==> config.mk <==
export PLATFORM = asap7
export DESIGN_NAME = pad_window5x5
export DESIGN_NICKNAME = d
export VERILOG_FILES = /design/src/rtl/pad_window5x5_pkg.sv /design/src/rtl/pad_window5x5_line_store.sv /design/src/rtl/pad_window5x5.sv
export SDC_FILE = /design/constraint.sdc
export NUM_CORES = 1
export LEC_CHECK = 0
export BUFFER_PORTS_ARGS = -buffer_cell BUFx4_ASAP7_75t_R
export CAP_MARGIN = 20
export CORE_MARGIN = 1
export CORE_UTILIZATION = 35
export CORNER = WC
export DETAILED_ROUTE_END_ITERATION = 8
export HOLD_SLACK_MARGIN = 15.0
export MAX_ROUTING_LAYER = M5
export SYNTH_ARGS = -nofsm -noshare
export SYNTH_HDL_FRONTEND = slang
export SYNTH_SLANG_ARGS = --single-unit
==> constraint.sdc <==
# times in ps, capacitances in fF
create_clock -name clk -period 2700 [get_ports clk]
set_clock_uncertainty 10 [all_clocks]
set_input_delay 675 -clock clk [delete_from_list [all_inputs] [get_ports clk]]
set_output_delay 675 -clock clk [all_outputs]
set_load 1 [all_outputs]
==> src/rtl/pad_window5x5_pkg.sv <==
// ---------------------------------------------------------------------------
// pad_window5x5_pkg
//
// Shared definitions for the conv1 window builder of the LeNet-5 pipeline.
//   - CLOG2        : ceiling log2, never narrower than one bit, used to size
//                    the row/column counters and the window index outputs
//   - LENET_*      : geometry of the zero-padded LeNet input frame
//   - PIX_W        : width of one pixel
//   - err_flags_t  : the three sticky framing error flags kept together
// ---------------------------------------------------------------------------
package pad_window5x5_pkg;

    localparam int LENET_W   = 32;
    localparam int LENET_H   = 32;
    localparam int LENET_K   = 5;
    localparam int LENET_PAD = 4;

    localparam int PIX_W = 8;

    // Sticky framing errors, one bit per kind of framing violation.
    typedef struct packed {
        logic line;
        logic frame;
        logic pad;
    } err_flags_t;

    // Ceiling log2 of value. A one-bit result is returned for values of 0, 1
    // and 2 so that every counter built from it has a legal width.
    function automatic int CLOG2(input int value);
        int result;
        int rest;
        result = 0;
        rest   = value - 1;
        while (rest > 0) begin
            result = result + 1;
            rest   = rest >> 1;
        end
        if (result == 0) begin
            result = 1;
        end
        return result;
    endfunction

endpackage

==> src/rtl/pad_window5x5_line_store.sv <==
// ---------------------------------------------------------------------------
// line_store_k
//
// Column-addressed store of the K-1 most recent lines. Each address holds
// the K-1 bytes of one column, entry 0 being the oldest (top) line. The read
// port is combinational, so a read and a write to the same column in one
// cycle return the old contents (read-before-write).
//
// Ports
//   clk        : rising-edge clock
//   addr_i     : column being accessed
//   we_i       : write enable for the column at addr_i
//   wr_data_i  : new K-1 entries for the column
//   rd_data_o  : current K-1 entries of the column at addr_i
// ---------------------------------------------------------------------------
module line_store_k
    import pad_window5x5_pkg::*;
#(
    parameter int W  = LENET_W,
    parameter int K  = LENET_K,
    parameter int AW = CLOG2(W)
) (
    input  logic                      clk,
    input  logic [AW-1:0]             addr_i,
    input  logic                      we_i,
    input  logic [PIX_W*(K-1)-1:0]    wr_data_i,
    output logic [PIX_W*(K-1)-1:0]    rd_data_o
);

    logic [PIX_W*(K-1)-1:0] mem_q [W];

    // The old column contents are presented for the whole cycle in which the
    // column is overwritten, which is what lets the window builder read and
    // update the same column on one accepted pixel.
    assign rd_data_o = mem_q[addr_i];

    // No reset: a column is always refilled with K-1 fresh lines before any
    // window that depends on it can be emitted.
    always_ff @(posedge clk) begin
        if (we_i) begin
            mem_q[addr_i] <= wr_data_i;
        end
    end

endmodule

==> src/rtl/pad_window5x5.sv <==
// ---------------------------------------------------------------------------
// pad_window5x5
//
// Turns the zero-padded W x H pixel stream into KxK windows for the conv1
// MAC array and checks the framing of the incoming stream.
//
// Ports
//   clk            : rising-edge clock
//   srst           : asynchronous active-high reset
//   in_valid       : one-cycle pixel strobe, may be back-to-back
//   in_pixel       : pixel value
//   in_line_last   : marks the last pixel of a line
//   in_frame_last  : marks the last pixel of a frame
//   in_is_pad      : pixel belongs to a pad line
//   win_valid      : one-cycle window strobe, one cycle after the pixel
//   win_data       : window, element (r,c) at bits [8*(r*K+c) +: 8]
//   win_row        : output row index 0..H-K
//   win_col        : output column index 0..W-K
//   win_last       : last window of the frame
//   err_line       : sticky line-length error
//   err_frame      : sticky frame-length error
//   err_pad        : sticky pad-flag error
// ---------------------------------------------------------------------------
module pad_window5x5
    import pad_window5x5_pkg::*;
#(
    parameter int W   = LENET_W,
    parameter int H   = LENET_H,
    parameter int K   = LENET_K,
    parameter int PAD = LENET_PAD
) (
    input  logic                      clk,
    input  logic                      srst,
    input  logic                      in_valid,
    input  logic [PIX_W-1:0]          in_pixel,
    input  logic                      in_line_last,
    input  logic                      in_frame_last,
    input  logic                      in_is_pad,
    output logic                      win_valid,
    output logic [PIX_W*K*K-1:0]      win_data,
    output logic [CLOG2(H)-1:0]       win_row,
    output logic [CLOG2(W)-1:0]       win_col,
    output logic                      win_last,
    output logic                      err_line,
    output logic                      err_frame,
    output logic                      err_pad
);

    localparam int CW = CLOG2(W);
    localparam int RW = CLOG2(H);

    localparam logic [CW-1:0] COL_LAST      = CW'(W - 1);
    localparam logic [CW-1:0] COL_FIRST_WIN = CW'(K - 1);
    localparam logic [RW-1:0] ROW_LAST      = RW'(H - 1);
    localparam logic [RW-1:0] ROW_FIRST_WIN = RW'(K - 1);
    localparam logic [RW-1:0] PAD_TOP_END   = RW'(PAD);
    localparam logic [RW-1:0] PAD_BOT_START = RW'(H - PAD);

    logic [CW-1:0]              col_q;
    logic [CW-1:0]              col_d;
    logic [RW-1:0]              row_q;
    logic [RW-1:0]              row_d;
    err_flags_t                 err_q;
    err_flags_t                 err_d;

    logic [PIX_W*(K-1)-1:0]     ls_rd;
    logic [PIX_W*(K-1)-1:0]     ls_wr;
    logic [PIX_W-1:0]           column [K];
    logic [PIX_W-1:0]           shift_q [K][K];
    logic [PIX_W-1:0]           shift_d [K][K];
    logic [PIX_W*K*K-1:0]       win_flat_d;

    logic                       at_col_end;
    logic                       at_frame_end;
    logic                       pad_expected;
    logic                       emit;

    logic                       win_valid_q;
    logic                       win_last_q;
    logic [PIX_W*K*K-1:0]       win_data_q;
    logic [RW-1:0]              win_row_q;
    logic [CW-1:0]              win_col_q;

    line_store_k #(
        .W  (W),
        .K  (K),
        .AW (CW)
    ) u_line_store (
        .clk       (clk),
        .addr_i    (col_q),
        .we_i      (in_valid),
        .wr_data_i (ls_wr),
        .rd_data_o (ls_rd)
    );

    // Build the K-deep column for the current pixel: the K-1 stored lines on
    // top, the new pixel at the bottom. The column written back drops the
    // oldest entry so the store always holds the latest K-1 lines.
    always_comb begin
        ls_wr = '0;
        for (int e = 0; e < K - 1; e++) begin
            column[e] = ls_rd[PIX_W*e +: PIX_W];
        end
        column[K-1] = in_pixel;
        for (int e = 0; e < K - 1; e++) begin
            ls_wr[PIX_W*e +: PIX_W] = column[e+1];
        end
    end

    // The new column enters the window from the right and every row moves one
    // place left. The flattened form of the shifted window is what gets
    // captured into the output register when a window is emitted.
    always_comb begin
        win_flat_d = '0;
        for (int r = 0; r < K; r++) begin
            for (int c = 0; c < K - 1; c++) begin
                shift_d[r][c] = shift_q[r][c+1];
            end
            shift_d[r][K-1] = column[r];
        end
        for (int r = 0; r < K; r++) begin
            for (int c = 0; c < K; c++) begin
                win_flat_d[PIX_W*(r*K+c) +: PIX_W] = shift_d[r][c];
            end
        end
    end

    // Position tracking and framing checks. A line ends either on the flag or
    // on reaching the last column, so a bad line length resyncs the counters
    // instead of drifting. The frame flag always returns to (0,0). Each error
    // kind is a mismatch between what the flag says and where the counters
    // are, accumulated into the sticky flags.
    always_comb begin
        at_col_end   = (col_q == COL_LAST);
        at_frame_end = at_col_end && (row_q == ROW_LAST);
        pad_expected = (row_q < PAD_TOP_END) || (row_q >= PAD_BOT_START);
        emit         = in_valid && (row_q >= ROW_FIRST_WIN) && (col_q >= COL_FIRST_WIN);

        col_d = col_q;
        row_d = row_q;
        err_d = err_q;
        if (in_valid) begin
            if (in_frame_last) begin
                col_d = '0;
                row_d = '0;
            end else if (in_line_last || at_col_end) begin
                col_d = '0;
                row_d = (row_q == ROW_LAST) ? '0 : row_q + RW'(1);
            end else begin
                col_d = col_q + CW'(1);
            end
            err_d.line  = err_q.line  | (in_line_last  ^ at_col_end);
            err_d.frame = err_q.frame | (in_frame_last ^ at_frame_end);
            err_d.pad   = err_q.pad   | (in_is_pad     ^ pad_expected);
        end
    end

    // The working window shifts on every accepted pixel and needs no reset,
    // since it is completely refilled before the first column that emits.
    always_ff @(posedge clk) begin
        if (in_valid) begin
            shift_q <= shift_d;
        end
    end

    // Counters, sticky errors and the registered window outputs. The window
    // payload only loads on an emitted window so it holds between strobes.
    always_ff @(posedge clk or posedge srst) begin
        if (srst) begin
            col_q       <= '0;
            row_q       <= '0;
            err_q       <= '0;
            win_valid_q <= 1'b0;
            win_last_q  <= 1'b0;
            win_data_q  <= '0;
            win_row_q   <= '0;
            win_col_q   <= '0;
        end else begin
            win_valid_q <= emit;
            win_last_q  <= emit && at_frame_end;
            if (emit) begin
                win_data_q <= win_flat_d;
                win_row_q  <= row_q - ROW_FIRST_WIN;
                win_col_q  <= col_q - COL_FIRST_WIN;
            end
            if (in_valid) begin
                col_q <= col_d;
                row_q <= row_d;
                err_q <= err_d;
            end
        end
    end

    assign win_valid = win_valid_q;
    assign win_last  = win_last_q;
    assign win_data  = win_data_q;
    assign win_row   = win_row_q;
    assign win_col   = win_col_q;
    assign err_line  = err_q.line;
    assign err_frame = err_q.frame;
    assign err_pad   = err_q.pad;

endmodule

Yosys cells after proc, flatten, opt, wreduce, memory -nomap -nowiden
Memory sizes are Yosys's and may differ from the RTL's.
Cells that the tools add are included.
{"block": "totals", "mem_count": 1, "register_bits": 385, "elab_cells": 62, "romBits": 0, "mem_bits_rw": 1024, "latch_bits": 0}
{"memory": "u_line_store.mem_q", "depth": 32, "word_bits": 32, "rd": 1, "rd_clocked_by_memory_dff": 0, "write_ports": 1, "line_no": "pad_window5x5_line_store.sv:30", "text": "logic [PIX_W*(K-1)-1:0] mem_q [W];"}
{"block": "classes", "addsub": 4, "order_cmp": 4, "n_shift": 0, "multipliers": 0, "n_reduce_logical": 8, "n_bitwise": 6, "mux": 7, "eq_ne": 2, "div_mod_pow": 0}
{"op": "5-bit two-way mux", "count": 5}
{"op": "5-bit by 1-bit adder with 5-bit output, second input constant", "count": 2}
{"op": "5-bit equality test, second input constant", "count": 2}
{"op": "5-bit by 3-bit greater-or-equal comparator with 1-bit output, second input constant", "count": 2}
{"op": "5-bit by 3-bit subtractor with 5-bit output, second input constant", "count": 2}
{"op": "5-bit greater-or-equal comparator, second input constant", "count": 1}
{"op": "5-bit by 3-bit < comparator with 1-bit output, second input constant", "count": 1}
{"op": "1-bit logical AND", "count": 4}
{"op": "1-bit bitwise OR", "count": 3}
{"op": "1-bit XOR", "count": 3}
{"op": "1-bit logical OR", "count": 2}
{"op": "1-bit two-way mux", "count": 2}
{"op": "2-bit AND reduction", "count": 1}
{"op": "2-bit nonzero test", "count": 1}

Logic depth before layout (Yosys ltp)
Gate-level depths: netlist of run 1.
{"block": "depth", "word_depth": 4, "mapped_depth": 11, "ltp_nobuf": 6}

By module
Synthesis of run 1 repeated with hierarchy kept, for this count alone.
{"block": "hier_totals", "cells_unflattened": 6633, "hier_area_um2": 888.636}
{"mod": "line_store_k", "seq_area_each_um2": 298.598, "area_each_um2": 660.110, "cells_per_inst": 5132, "n_inst": 1}
{"mod": "pad_window5x5", "seq_area_each_um2": 131.949, "area_each_um2": 228.527, "cells_per_inst": 1501, "n_inst": 1}

Worst setup path after synthesis of run 1
No wires, ideal clock.
{"block": "synth_timing", "kind": "input -> register", "start": "input in_valid", "end": "register win_row_q[1] (netlist: win_row[1])", "t_arrival_ps": 1020.7, "setup_slack_ps": 1635.2, "t_required_ps": 2655.9, "setup_ps": 34.1, "cell_stages": 10, "path_cell_list": "INVx1 > AO21x1 > OR2x2 > BUFx3 > INVx1 > BUFx3 > BUFx3 > BUFx2 > NAND2x1 > OA21x2"}
{"block": "synth_via", "elab_chain_cells": 2}
{"element": "start, declared", "line_no": "pad_window5x5.sv:34", "text": "input logic in_valid,"}
{"element": "1-bit logical AND (2 in series)", "line_no": "pad_window5x5.sv:137", "text": "emit = in_valid && (row_q >= ROW_FIRST_WIN) && (col_q >= COL_FIRST_WIN);"}
{"element": "end signal, assigned", "line_no": "pad_window5x5.sv:183", "text": "win_row_q <= row_q - ROW_FIRST_WIN;"}
{"element": "end, declared", "line_no": "pad_window5x5.sv:81", "text": "logic [RW-1:0] win_row_q;"}
No other way between the ends.
A chain may end at the register's enable or synchronous reset.

Worst setup path in the final report of run 1
{"block": "layout_timing", "start": "input in_valid", "end": "register win_data_q[29] (netlist: win_data[29])"}
{"block": "layout_via", "elab_chain_cells": 2}
{"element": "1-bit logical AND (2 in series)", "line_no": "pad_window5x5.sv:137"}
{"element": "end signal, assigned", "line_no": "pad_window5x5.sv:182", "text": "win_data_q <= win_flat_d;"}
{"element": "end, declared", "line_no": "pad_window5x5.sv:80", "text": "logic [PIX_W*K*K-1:0] win_data_q;"}
No other way between the ends.

==> summary.md, run 1 <==
| Metric | Value |
|---|---|
| Seq/Total Area, Yosys | 47.1% |
| Most frequent cells after synthesis | DFFHQNx1 (1184), AO21x1 (907), NAND2x1 (861), INVx1 (647), OA21x2 (558) |
| Crit path launch type | input port |
| Total CTS buffers | 78 |
| Yosys cell types | 35 |
| Crit-path max FO | 62 |
| Crit path kind | input port to flop |
| Drt pass-1 iters | 4 |
| Vias in the first global route | 51208 |
| HP Class | flop to flop |
| Post-Route WL | 21.1 mm |
| GRT Util Overall | 11.3% |
| Clock sinks | 1409 |
| FMAX | 0.708 GHz |
| Post-synth ARST share | 16.0% |
| Crit-path cells | BUFx8, INVx4, AO21x1, OR2x2, INVx4, BUFx5, BUFx5, OA21x2 |
| Post-DP Area | 926 µm² |
| Status | finished, final reports clean |
| R2R setup slack | around 1500 ps |
| Initial Util | 35.3% |
| Crit. End Element | flop |
| CP arrival | 1500 ps |
| Crit-path slowest cell | BUFx5 |
| Post-synth top area cell | DFFHQNx1 |
| Grt total ovfl | 0 |
| Register bit count reported by yosys | 1409 |
| P per Cell Area | 1490 nW/µm² |
| Synth warnings | 1 |
| Tmin final | 1412 ps |
| Post-CTS Resized | 0 |
| Layout cell share with drive strength beyond 1 | approximately 29% |
| Area of the mapped netlist | a little over 900 µm² |
| Number of failing hold endpoints at the final stage | 0 |
| M4 GRT Util | 1.75% |
| Setup violators final | 0 |
| Largest net degree at the start of global routing | 85 |
| Worst R2R Start | col_q[1] |
| Worst skew pair latency | 143 ps |
| Dpl hpwl | 13.5 mm |
| Rel. slew slack | 3.31% |
| Design area | 968 µm² |
| Routability cong. | 0.602 |
| DR iter-0 viols | 1240 |
| Hold Buf Count CTS | 0 |
| Root Buffer | BUFx16f |
| Setup Fix Bufs, Post-CTS | 0 |
| WHS | 69.1 ps |
| GR Util M2 | 21.7% |
| Die Y | 53.1 µm |
| Worst-path clk slew | 23 ps |
| Vias per cell | 7.71 |
| Clock Tree Buf Depth | 3 |
| CP Launch Point | in_valid |
| Pin slew with the least headroom to its limit | around 310 ps |
| Most common cell in the netlist | DFFHQNx1 |
| Main synth FF type | DFFHQNx1 |
| RSZ-0062 raised after global routing | false |
| Io pins | 229 |
| Power Total | between 0.001 and 0.0015 W |
| Layout Area Growth over Synthesis | 5.93% |
| Routed Antenna Nets | 0 |
| Post-synth top area share | 37.8% |
| Synth top area cells | DFFHQNx1 (38%), DFFASRHQNx1 (9.3%), AO21x1 (8.7%), NAND2x1 (8.2%), OA21x2 (6.2%) |
| Via Count | 58992 |
| Mean Syn Cell Area | approximately 0.13 µm² |
| GRT Max-Usage Layer | M2 |
| Data required, critical path | 2788 ps |
| Top delay family on crit path | buffers and inverters |
| CP bufs+invs | 5 |
| Worst hold start | shift_d[77] |
| Die area | 2820 µm² |
| M3 usage in global routing | about 18% |
| Leak pwr | 11700 nW |
| Core Region | between 2000 and 3000 µm² |
| DRC | 0 |
| Max Transition Viols Final | 0 |
| Layout Nets | 7034 |
| Max VDD drop | 0.000608 V |
| Period utilisation layout | 52.3% |
| Final Util | 37.4% |
| Row count | roughly 190 |
| Ant diodes | 0 |
| Max-cap violations | 0 |
| Routed wire per std cell | 2.77 µm |
| CTS H-tree depth | 3 |
| CTS tree | done |
| First-pass GRT wire length | approximately 31 mm |
| I/O Buffers | about 230 |
| Die X | 53.1 µm |
| Syn Inst Count | about 7000 |
| Setup TNS | 0 ps |
| Slowest stage delay, CP | around 130 ps |
registers in the layout, indices dropped and copies added (netlist names):
name	cells
col_q	5
err_frame	1
err_line	1
err_pad	1
row_q	5
shift_d	160
u_line_store.mem_q	1024
win_col	5
win_data	200
win_last	1
win_row	5
win_valid	1
through the flow:
step,std cells,setup WS [ps]
finish,7648,1288
global route,7648,1285
CTS,7648,1341
detailed placement,7506,1189
global placement,7506,1199
floorplan,7199,925
power breakdown:
part	total (W)	leakage (nW)	switching [W]	internal, W
clock network	0.000436	914	0.000176	0.000259
registers	0.000665	4170	0.0000472	0.000613
logic	0.000343	6580	0.000160	0.000177
total	0.00144	11700	0.000383	0.00105
cell type report:
type	count	area, µm²
Sequential cell	1409	431
Inverter	650	28.8
Tap cell	566	16.5
Tie cell	225	9.84
Fill cell	11857	1620
Timing Repair Buffer	340	33.4
Clock buffer	113	39.1
Multi-Input combinational cell	4316	407
Clock inverter	29	3.59
final timing paths:
path,depth (start not counted),endpoint
min in group asynchronous,2,win_data[196]
setup / recovery,8,win_data[29]
hold reg to reg,1,shift_d[77]
setup reg to reg,8,win_data[72]
hold / removal,1,shift_d[77]
max in group asynchronous,5,win_data[27]
kinds of logic after synthesis:
group	after synthesis	share of synthesized area (%)
AND/OR/NAND/NOR	2246	21.6
other	1	0.00478
XOR/XNOR	5	0.0877
buffers and inverters	1249	8.42
flip-flops	1409	47.1
AO/OA/AOI/OAI	2065	22.7
routing by layer:
| layer | up-vias | routed length (µm) |
|---|---|---|
| M3 | 2693 | 10200 |
| M2 | 33541 | 9040 |
| M7 | - | 0 |
| M1 | 22537 | - |
| M4 | 221 | 1630 |
| M6 | 0 | 0 |
| M5 | 0 | 227 |
placed cells by master, fill, tap and decap left out, types with 100 or more instances in the layout:
cell type and n:
DFFHQNx1 1184, AO21x1 907, NAND2x1 861, INVx1 644, OA21x2 558, NOR2x1 550
AND2x2 452, OA211x2 378, BUFx4 227, DFFASRHQNx1 225, TIEHIx1 225, OR3x1 159
AOI21x1 131, OR2x2 100
Note: power is estimated with default switching activity, not from simulation.
==> inputs of run 2 (changes only) <==
Clock period 2700 ps to 1340 ps, I/O delays scaled along.
==> summary.md, run 2 (same netlist as run 1, synthesis figures left out) <==
| Metric | Value |
|---|---|
| First-pass GRT wire length | 32.1 mm (+3.1%) |
| Total CTS buffers | 77 (-1.3%) |
| Dpl hpwl | 13.6 mm (+0.60%) |
| Root Buffer | BUFx16f |
| Vias per cell | 7.80 (+1.1%) |
| Crit-path cells | BUFx8, INVx4, AO21x1, OR2x2, INVx4, BUFx5, NAND2x1, OA21x2 |
| Max-cap violations | 0 (unchanged) |
| Crit path top cell by count | INVx4 |
| Number of failing hold endpoints at the final stage | 0 (unchanged) |
| CTS tree | done |
| RSZ-0062 raised after global routing | false |
| Leak pwr | 11700 nW (+0.50%) |
| Routed wire per std cell | 2.89 µm (+4.7%) |
| CP bufs+invs | 4 (-1) |
| CTS H-tree depth | 3 (unchanged) |
| CP arrival | 1155 ps (-345 ps) |
| Clock sinks | 1409 (unchanged) |
| M3 wire length | 10.8 mm (+5.7%) |
| Setup TNS | 0 ps (unchanged) |
| Largest Register | u_line_store.mem_q |
| Clock Tree Buf Depth | 3 (unchanged) |
| Drt pass-1 iters | 5 (+1) |
| FMAX | between 0.9 and 1 GHz |
| Ant diodes | 0 (unchanged) |
| Layout Nets | 7034 (unchanged) |
| Power Total | 0.00291 W (+100%) |
| Die Y | 53.1 µm (unchanged) |
| Slowest stage delay, CP | 132 ps (about the same) |
| Crit-path max FO | 75 (+21%) |
| GRT Util Overall | 11.8% (+0.52 points) |
| Vias in the first global route | 51530 (+0.63%) |
| Placed insts | 7507 (+0.013%) |
| Layout cell share with drive strength beyond 1 | 28.6% (about the same) |
| Initial Util | 35.3% (unchanged) |
| Setup violators final | 0 (unchanged) |
| Fill count | 11990 (+1.1%) |
| Die area | 2820 µm² (unchanged) |
| Most common cell after layout, fill and taps aside | DFFHQNx1 |
| Post-Route WL | 22.1 mm (+4.7%) |
| Die X | 53.1 µm (unchanged) |
| P per Cell Area | 3000 nW/µm² (+100%) |
| Max Transition Viols Final | 0 (unchanged) |
| Routed wl M4 | 1.84 mm (+13%) |
| Status | finished, final reports clean |
| HP Class | flop to flop |
| M2 wire length | 9.20 mm (+1.7%) |
| Post-CTS Resized | 0 (unchanged) |
| Layout Area Growth over Synthesis | 6.08% |
| Top delay family on crit path | buffers and inverters |
| Routability cong. | 0.614 (+2.0%) |
| Data required, critical path | 1428 ps (-1360 ps) |
| DR iter-0 viols | 1254 (+1.1%) |
| Routed Antenna Nets | 0 (unchanged) |
| Max reg flops | 1024 (unchanged) |
| Hold Buf Count CTS | 0 (unchanged) |
| Rel. slew slack | 11.3% (+8.0 points) |
| Worst-path clk slew | 22 ps (about the same) |
| Tmin final | between 1000 and 1500 ps |
| Worst skew pair latency | 140 ps (-3 ps) |
| Via Count | 59658 (+1.1%) |
| Setup Fix Bufs, Post-CTS | 0 (unchanged) |
| Max VDD drop | 0.00130 V (+110%) |
| Largest net degree at the start of global routing | 84 (-1.2%) |
| DRC | 0 (unchanged) |
| Crit path kind | input port to flop |
| Crit. End Element | flop |
| Pin slew with the least headroom to its limit | 284 ps (-25.5 ps) |
| Period utilisation layout | around 80% |
| Core Region | 2590 µm² (unchanged) |
| Crit path launch type | input port |
| Crit-path slowest cell | OR2x2 |
| Io pins | 229 (unchanged) |
| Row count | 188 (unchanged) |
| I/O Buffers | 228 (unchanged) |
| Most frequent cells in the layout | DFFHQNx1 (1184), AO21x1 (907), NAND2x1 (861) |
| Grt total ovfl | 0 (unchanged) |
| Final Non-Filler Cells | 7650 (+0.026%) |
[run 2: changes by cell type in the layout (fill, tap and decap cells not counted), sizes merged]
cell,delta
INV,-11
BUF,+13
[run 2: layout make-up]
cell class / count / area (µm²) / area share [%]
clock buffer: 125 / 41.0 / 4.23
clock inverter: 18 / 2.52 / 0.260
inverter: 650 / 28.8 / 2.97
multi-input combinational: 4316 / 407 / 41.9
sequential: 1409 / 431 / 44.4
tap: 566 / 16.5 / 1.70
tie: 225 / 9.84 / 1.01
timing repair buffer: 341 / 33.9 / 3.50
[run 2: metal layers]
metal / vias up / part of all wire, % / GRT usage, %
M1: 22539 / - / -
M2: 33956 / 42 / 22.5
M3: 2921 / 49 / 18.9
M4: 242 / 8.3 / 1.70
M5: 0 / 1.3 / 1.06
M6: 0 / 0 / -
M7: - / 0 / -
[run 2: path summary, 6_finish.rpt]
check / start / to / slack (ps) / cells past startpoint
max: in_valid / win_data[129] / 273 / 8
min: shift_d[38] / shift_d[38] / 69 / 1
max reg2reg: col_q[1] / u_line_store.mem_q[31][3] / 330 / 10
min reg2reg: shift_d[38] / shift_d[38] / 69 / 1
max in group asynchronous: srst / win_data[72] / 839 / 3
min in group asynchronous: srst / win_col[0] / 227 / 2
[run 2: worst register-to-register path, delay by kind of cell, from the launching register on]
kind                   cells  stage delay (ps)
buffers and inverters      4              482
DFF                        1              124
and+or+nand+nor            3              233
AOI/OAI and AO/OA          3              152
[run 2: power by group]
group          leakage (nW)  total [W]  internal, W  switching (W)
sequential             4170    0.00133      0.00124      0.0000947
clock                   937   0.000891     0.000539       0.000351
combinational          6610   0.000684     0.000356       0.000322
total                 11700    0.00291      0.00213       0.000767
[run 2: stage by stage]
stage                     util [%]  cell area, µm²  hold WS (ps)  worst slack (ps)
final                         37.4             970          69.3               273
after floorplan                  -             924          67.4               464
after global routing          37.4             970          70.0               247
after global placement        35.8             926          69.1               183
after CTS                     37.4             970          70.0               318
after detailed placement      35.8             926          69.6               168
==> inputs of run 3 (changes only) <==
Settings changed: ABC_AREA set to 1.
Clock period 1340 ps to 863 ps, I/O delays scaled along.
==> summary.md, run 3 <==
| Metric | Value |
|---|---|
| Clock sinks | 1409 (unchanged) |
| Hold Buf Count CTS | 0 (unchanged) |
| Most common cell after layout, fill and taps aside | NOR2x1 |
| Switching share of power | 29.9% (+3.5 points) |
| Most frequent cells after synthesis | NOR2x1 (1791), DFFHQNx1 (1184), AOI21x1 (1154), AND2x2 (788), AO21x1 (569) |
| CTS tree | done |
| Routed wl M4 | 2.00 mm (+8.7%) |
| Max VDD drop | 0.00256 V (+97%) |
| Main synth FF type | DFFHQNx1 |
| Period utilisation layout | 91.1% |
| Row count | 195 (+3.7%) |
| HP Class | flop to flop |
| First-pass GRT wire length | 35.1 mm (+9.5%) |
| DRC | 0 (unchanged) |
| FF+latch area | 431 µm² (unchanged) |
| Routed Antenna Nets | 0 (unchanged) |
| Top delay family on crit path | buffers and inverters |
| Post-synth ARST share | 16.0% (unchanged) |
| Worst-path clk slew | 23 ps (about the same) |
| XOR/XNOR Fraction of Synth Area | 0.0328% (-0.055 points) |
| Clock power share | 31.7% (+1.1 points) |
| CP arrival | 871 ps (-284 ps) |
| Cell-internal power | 0.00313 W (+47%) |
| DR top layer | M5 |
| Placed insts | 7964 (+6.1%) |
| Switching pwr | 0.00134 W (+75%) |
| Synth top area cells | DFFHQNx1 (35%), NOR2x1 (16%), AOI21x1 (14%), DFFASRHQNx1 (8.7%), AND2x2 (7.0%) |
| R2R setup slack | 77 ps (-253 ps) |
| Crit path top cell by count | AOI21x1 |
| Yosys cell types | 27 (-23%) |
| Drt pass-1 iters | 5 (unchanged) |
| Slowest stage delay, CP | 136 ps (+4 ps) |
| Most frequent cells in the layout | NOR2x1 (1790), DFFHQNx1 (1184), AOI21x1 (1154) |
| Grt total ovfl | 0 (unchanged) |
| Initial Util | 35.2% (-0.12 points) |
| Die X | 54.9 µm (+3.3%) |
| Die Y | 54.9 µm (+3.3%) |
| Routability cong. | 0.599 (-2.4%) |
| Crit-path slowest cell | DFFASRHQNx1 |
| Layout cell share with drive strength beyond 1 | 19.1% (-9.5 points) |
| Area of the mapped netlist | 978 µm² (+7.0%) |
| Largest Register | u_line_store.mem_q |
| P per Cell Area | 4290 nW/µm² (+43%) |
| Post-synth top area share | 35.3% (-2.5 points) |
| Crit-path max FO | 45 (-40%) |
| Max Transition Viols Final | 0 (unchanged) |
| Post-Route WL | 24.2 mm (+9.5%) |
| Total CTS buffers | 81 (+5.2%) |
| Core Region | 2780 µm² (+7.3%) |
| CP bufs+invs | 3 (-1) |
| M3 wire length | 11.7 mm (+8.3%) |
| Max-cap violations | 0 (unchanged) |
| Root Buffer | BUFx16f |
| Post-CTS Resized | 0 (unchanged) |
| Multi-input gate area | 479 µm² (+18%) |
| Final Non-Filler Cells | 8116 (+6.1%) |
| Worst R2R Start | col_q[0] |
| Io pins | 229 (unchanged) |
| CTS H-tree depth | 3 (unchanged) |
| FMAX | between 1 and 1.5 GHz |
| Adder-Cell Fraction of Synth Area | 0% (unchanged) |
| Worst reg2reg path endpoint | win_data[153] |
| Via Count | 62566 (+4.9%) |
| Data required, critical path | 948 ps (-480 ps) |
| Layout Area Growth over Synthesis | 7.05% |
| Fill count | 12670 (+5.7%) |
| Crit path kind | flop to flop |
| Setup Fix Bufs, Post-CTS | 0 (unchanged) |
| Ant diodes | 0 (unchanged) |
| Tmin final | 786 ps |
| Combinational share of power | 25.1% (+1.6 points) |
| Mean Syn Cell Area | 0.134 µm² (+2.5%) |
| Setup TNS | 0 ps (unchanged) |
| Crit-path cells | BUFx6f, BUFx5, NOR2x1, OAI21x1, AOI21x1, NOR2x1, AOI21x1, NOR2x2, BUFx5, AOI21x1 |
| RSZ-0062 raised after global routing | false |
| Max reg flops | 1024 (unchanged) |
| Leak pwr | 12900 nW (+11%) |
| Pin slew with the least headroom to its limit | 285 ps (+1.09 ps) |
| GRT Util Overall | 12.3% (+0.45 points) |
| Clock Tree Buf Depth | 3 (unchanged) |
| Dpl hpwl | 15.2 mm (+12%) |
| WHS | 69.8 ps (+0.414 ps) |
| Setup violators final | 0 (unchanged) |
| Register bit count reported by yosys | 1409 (unchanged) |
| Number of failing hold endpoints at the final stage | 0 (unchanged) |
| Sequential power share | 43.2% (-2.7 points) |
| Seq/Total Area, Yosys | 44.0% (-3.1 points) |
| End of the worst hold path | u_line_store.mem_q[15][0] |
| Crit. End Element | flop |
| Die area | 3010 µm² (+6.7%) |
| Synth warnings | 1 (unchanged) |
| Status | finished, final reports clean |
| Worst Reg-to-Reg Cells | 10 (unchanged) |
| Syn Inst Count | 7278 (+4.3%) |
| M2 wire length | 10.2 mm (+11%) |
| DR iter-0 viols | 919 (-27%) |
| Routed wire per std cell | 2.99 µm (+3.2%) |
| Post-synth top area cell | DFFHQNx1 |
| Rel. slew slack | 10.9% (-0.34 points) |
| Worst hold start | u_line_store.mem_q[15][0] |
| Vias in the first global route | 55142 (+7.0%) |
| I/O Buffers | 228 (unchanged) |
| Compound-Gate Fraction of Synth Area | 25.1% (+2.4 points) |
| Largest net degree at the start of global routing | 81 (-3.6%) |
| Worst skew pair latency | 143 ps (+3 ps) |
| Vias per cell | 7.71 (-1.1%) |
| Simple-gate area share of the yosys netlist | 23.9% (+2.2 points) |
| Most common cell in the netlist | NOR2x1 |
| Largest family of logic cells by synthesized area | compound AO/OA/AOI/OAI gates |
| Crit path launch type | flop |
| Layout Nets | 7474 (+6.3%) |
| Worst hold path depth | 1 (unchanged) |
-- run 3: cell types whose count changed in the layout (fill, tap and decap cells not counted), sizes merged, moves of 26 or more --
cell / delta
NOR2: +1263
AOI21: +1023
NAND2: -858
OA21: -552
OAI21: +488
OA211: -377
AO21: -338
AND2: +334
INV: -255
OR3: -154
BUF: +110
OR2: -100
OR4: -48
AO33: -26
-- run 3: cell families (layout without fill, tap and decap cells) --
group / after synthesis / after routing
compound gates: 2249 / 2249
xor+xnor: 2 / 2
buf+inv: 966 / 993
flops: 1409 / 1409
other cells: 1 / 225
simple gates: 2651 / 2651
-- run 3: layout make-up --
type / count / share of cell area (%)
multi-input cells: 4902 / 45.8
flip-flops and latches: 1409 / 41.1
repair buffers: 456 / 4.45
clock buffers: 120 / 3.91
inverters: 385 / 1.66
well taps: 587 / 1.63
tie cells: 225 / 0.940
clock inverters: 32 / 0.500
-- run 3: worst max-delay path by stage --
stage,startpoint,to,slack [ps],cells past startpoint
floorplan,srst,col_q[0],106,1
global placement,col_q[0],win_data[153],118,10
detailed placement,col_q[0],win_data[153],116,10
CTS,col_q[0],win_data[153],100,10
global route,col_q[0],win_data[153],62,10
finish,col_q[0],win_data[153],77,10
-- run 3: metrics by stage --
stage	instance area (µm²)	worst slack, ps	utilization [%]	total power, W
5_1_grt	1050	62.5	37.7	0.00462
3_3_place_gp	1000	118	36.0	0.00311
6_report	1050	76.9	37.7	0.00449
3_5_place_dp	1000	116	36.0	0.00312
4_1_cts	1050	100	37.7	0.00451
2_1_floorplan	988	106	-	0.00287
-- run 3: worst reg2reg max path: cells and delay by family (launching register included) --
kind,cells,stage delay (ps)
and+or+nand+nor,3,130
AOI/OAI and AO/OA,4,186
buffers and inverters,3,279
DFF,1,136
-- run 3: layer usage --
layer,up-vias,GRT usage [%]
M1,23370,-
M2,36100,24.0
M3,2875,19.2
M4,221,1.59
M5,0,1.05
M6,0,-
M7,-,-
-- run 3: power by group through the flow --
stage	clock network, W	logic (W)	registers [W]
after detailed placement	0	0.00113	0.00199
after global placement	0	0.00112	0.00198
after global routing	0.00148	0.00119	0.00195
final	0.00143	0.00113	0.00194
after floorplan	0	0.000894	0.00197
after CTS	0.00144	0.00113	0.00194
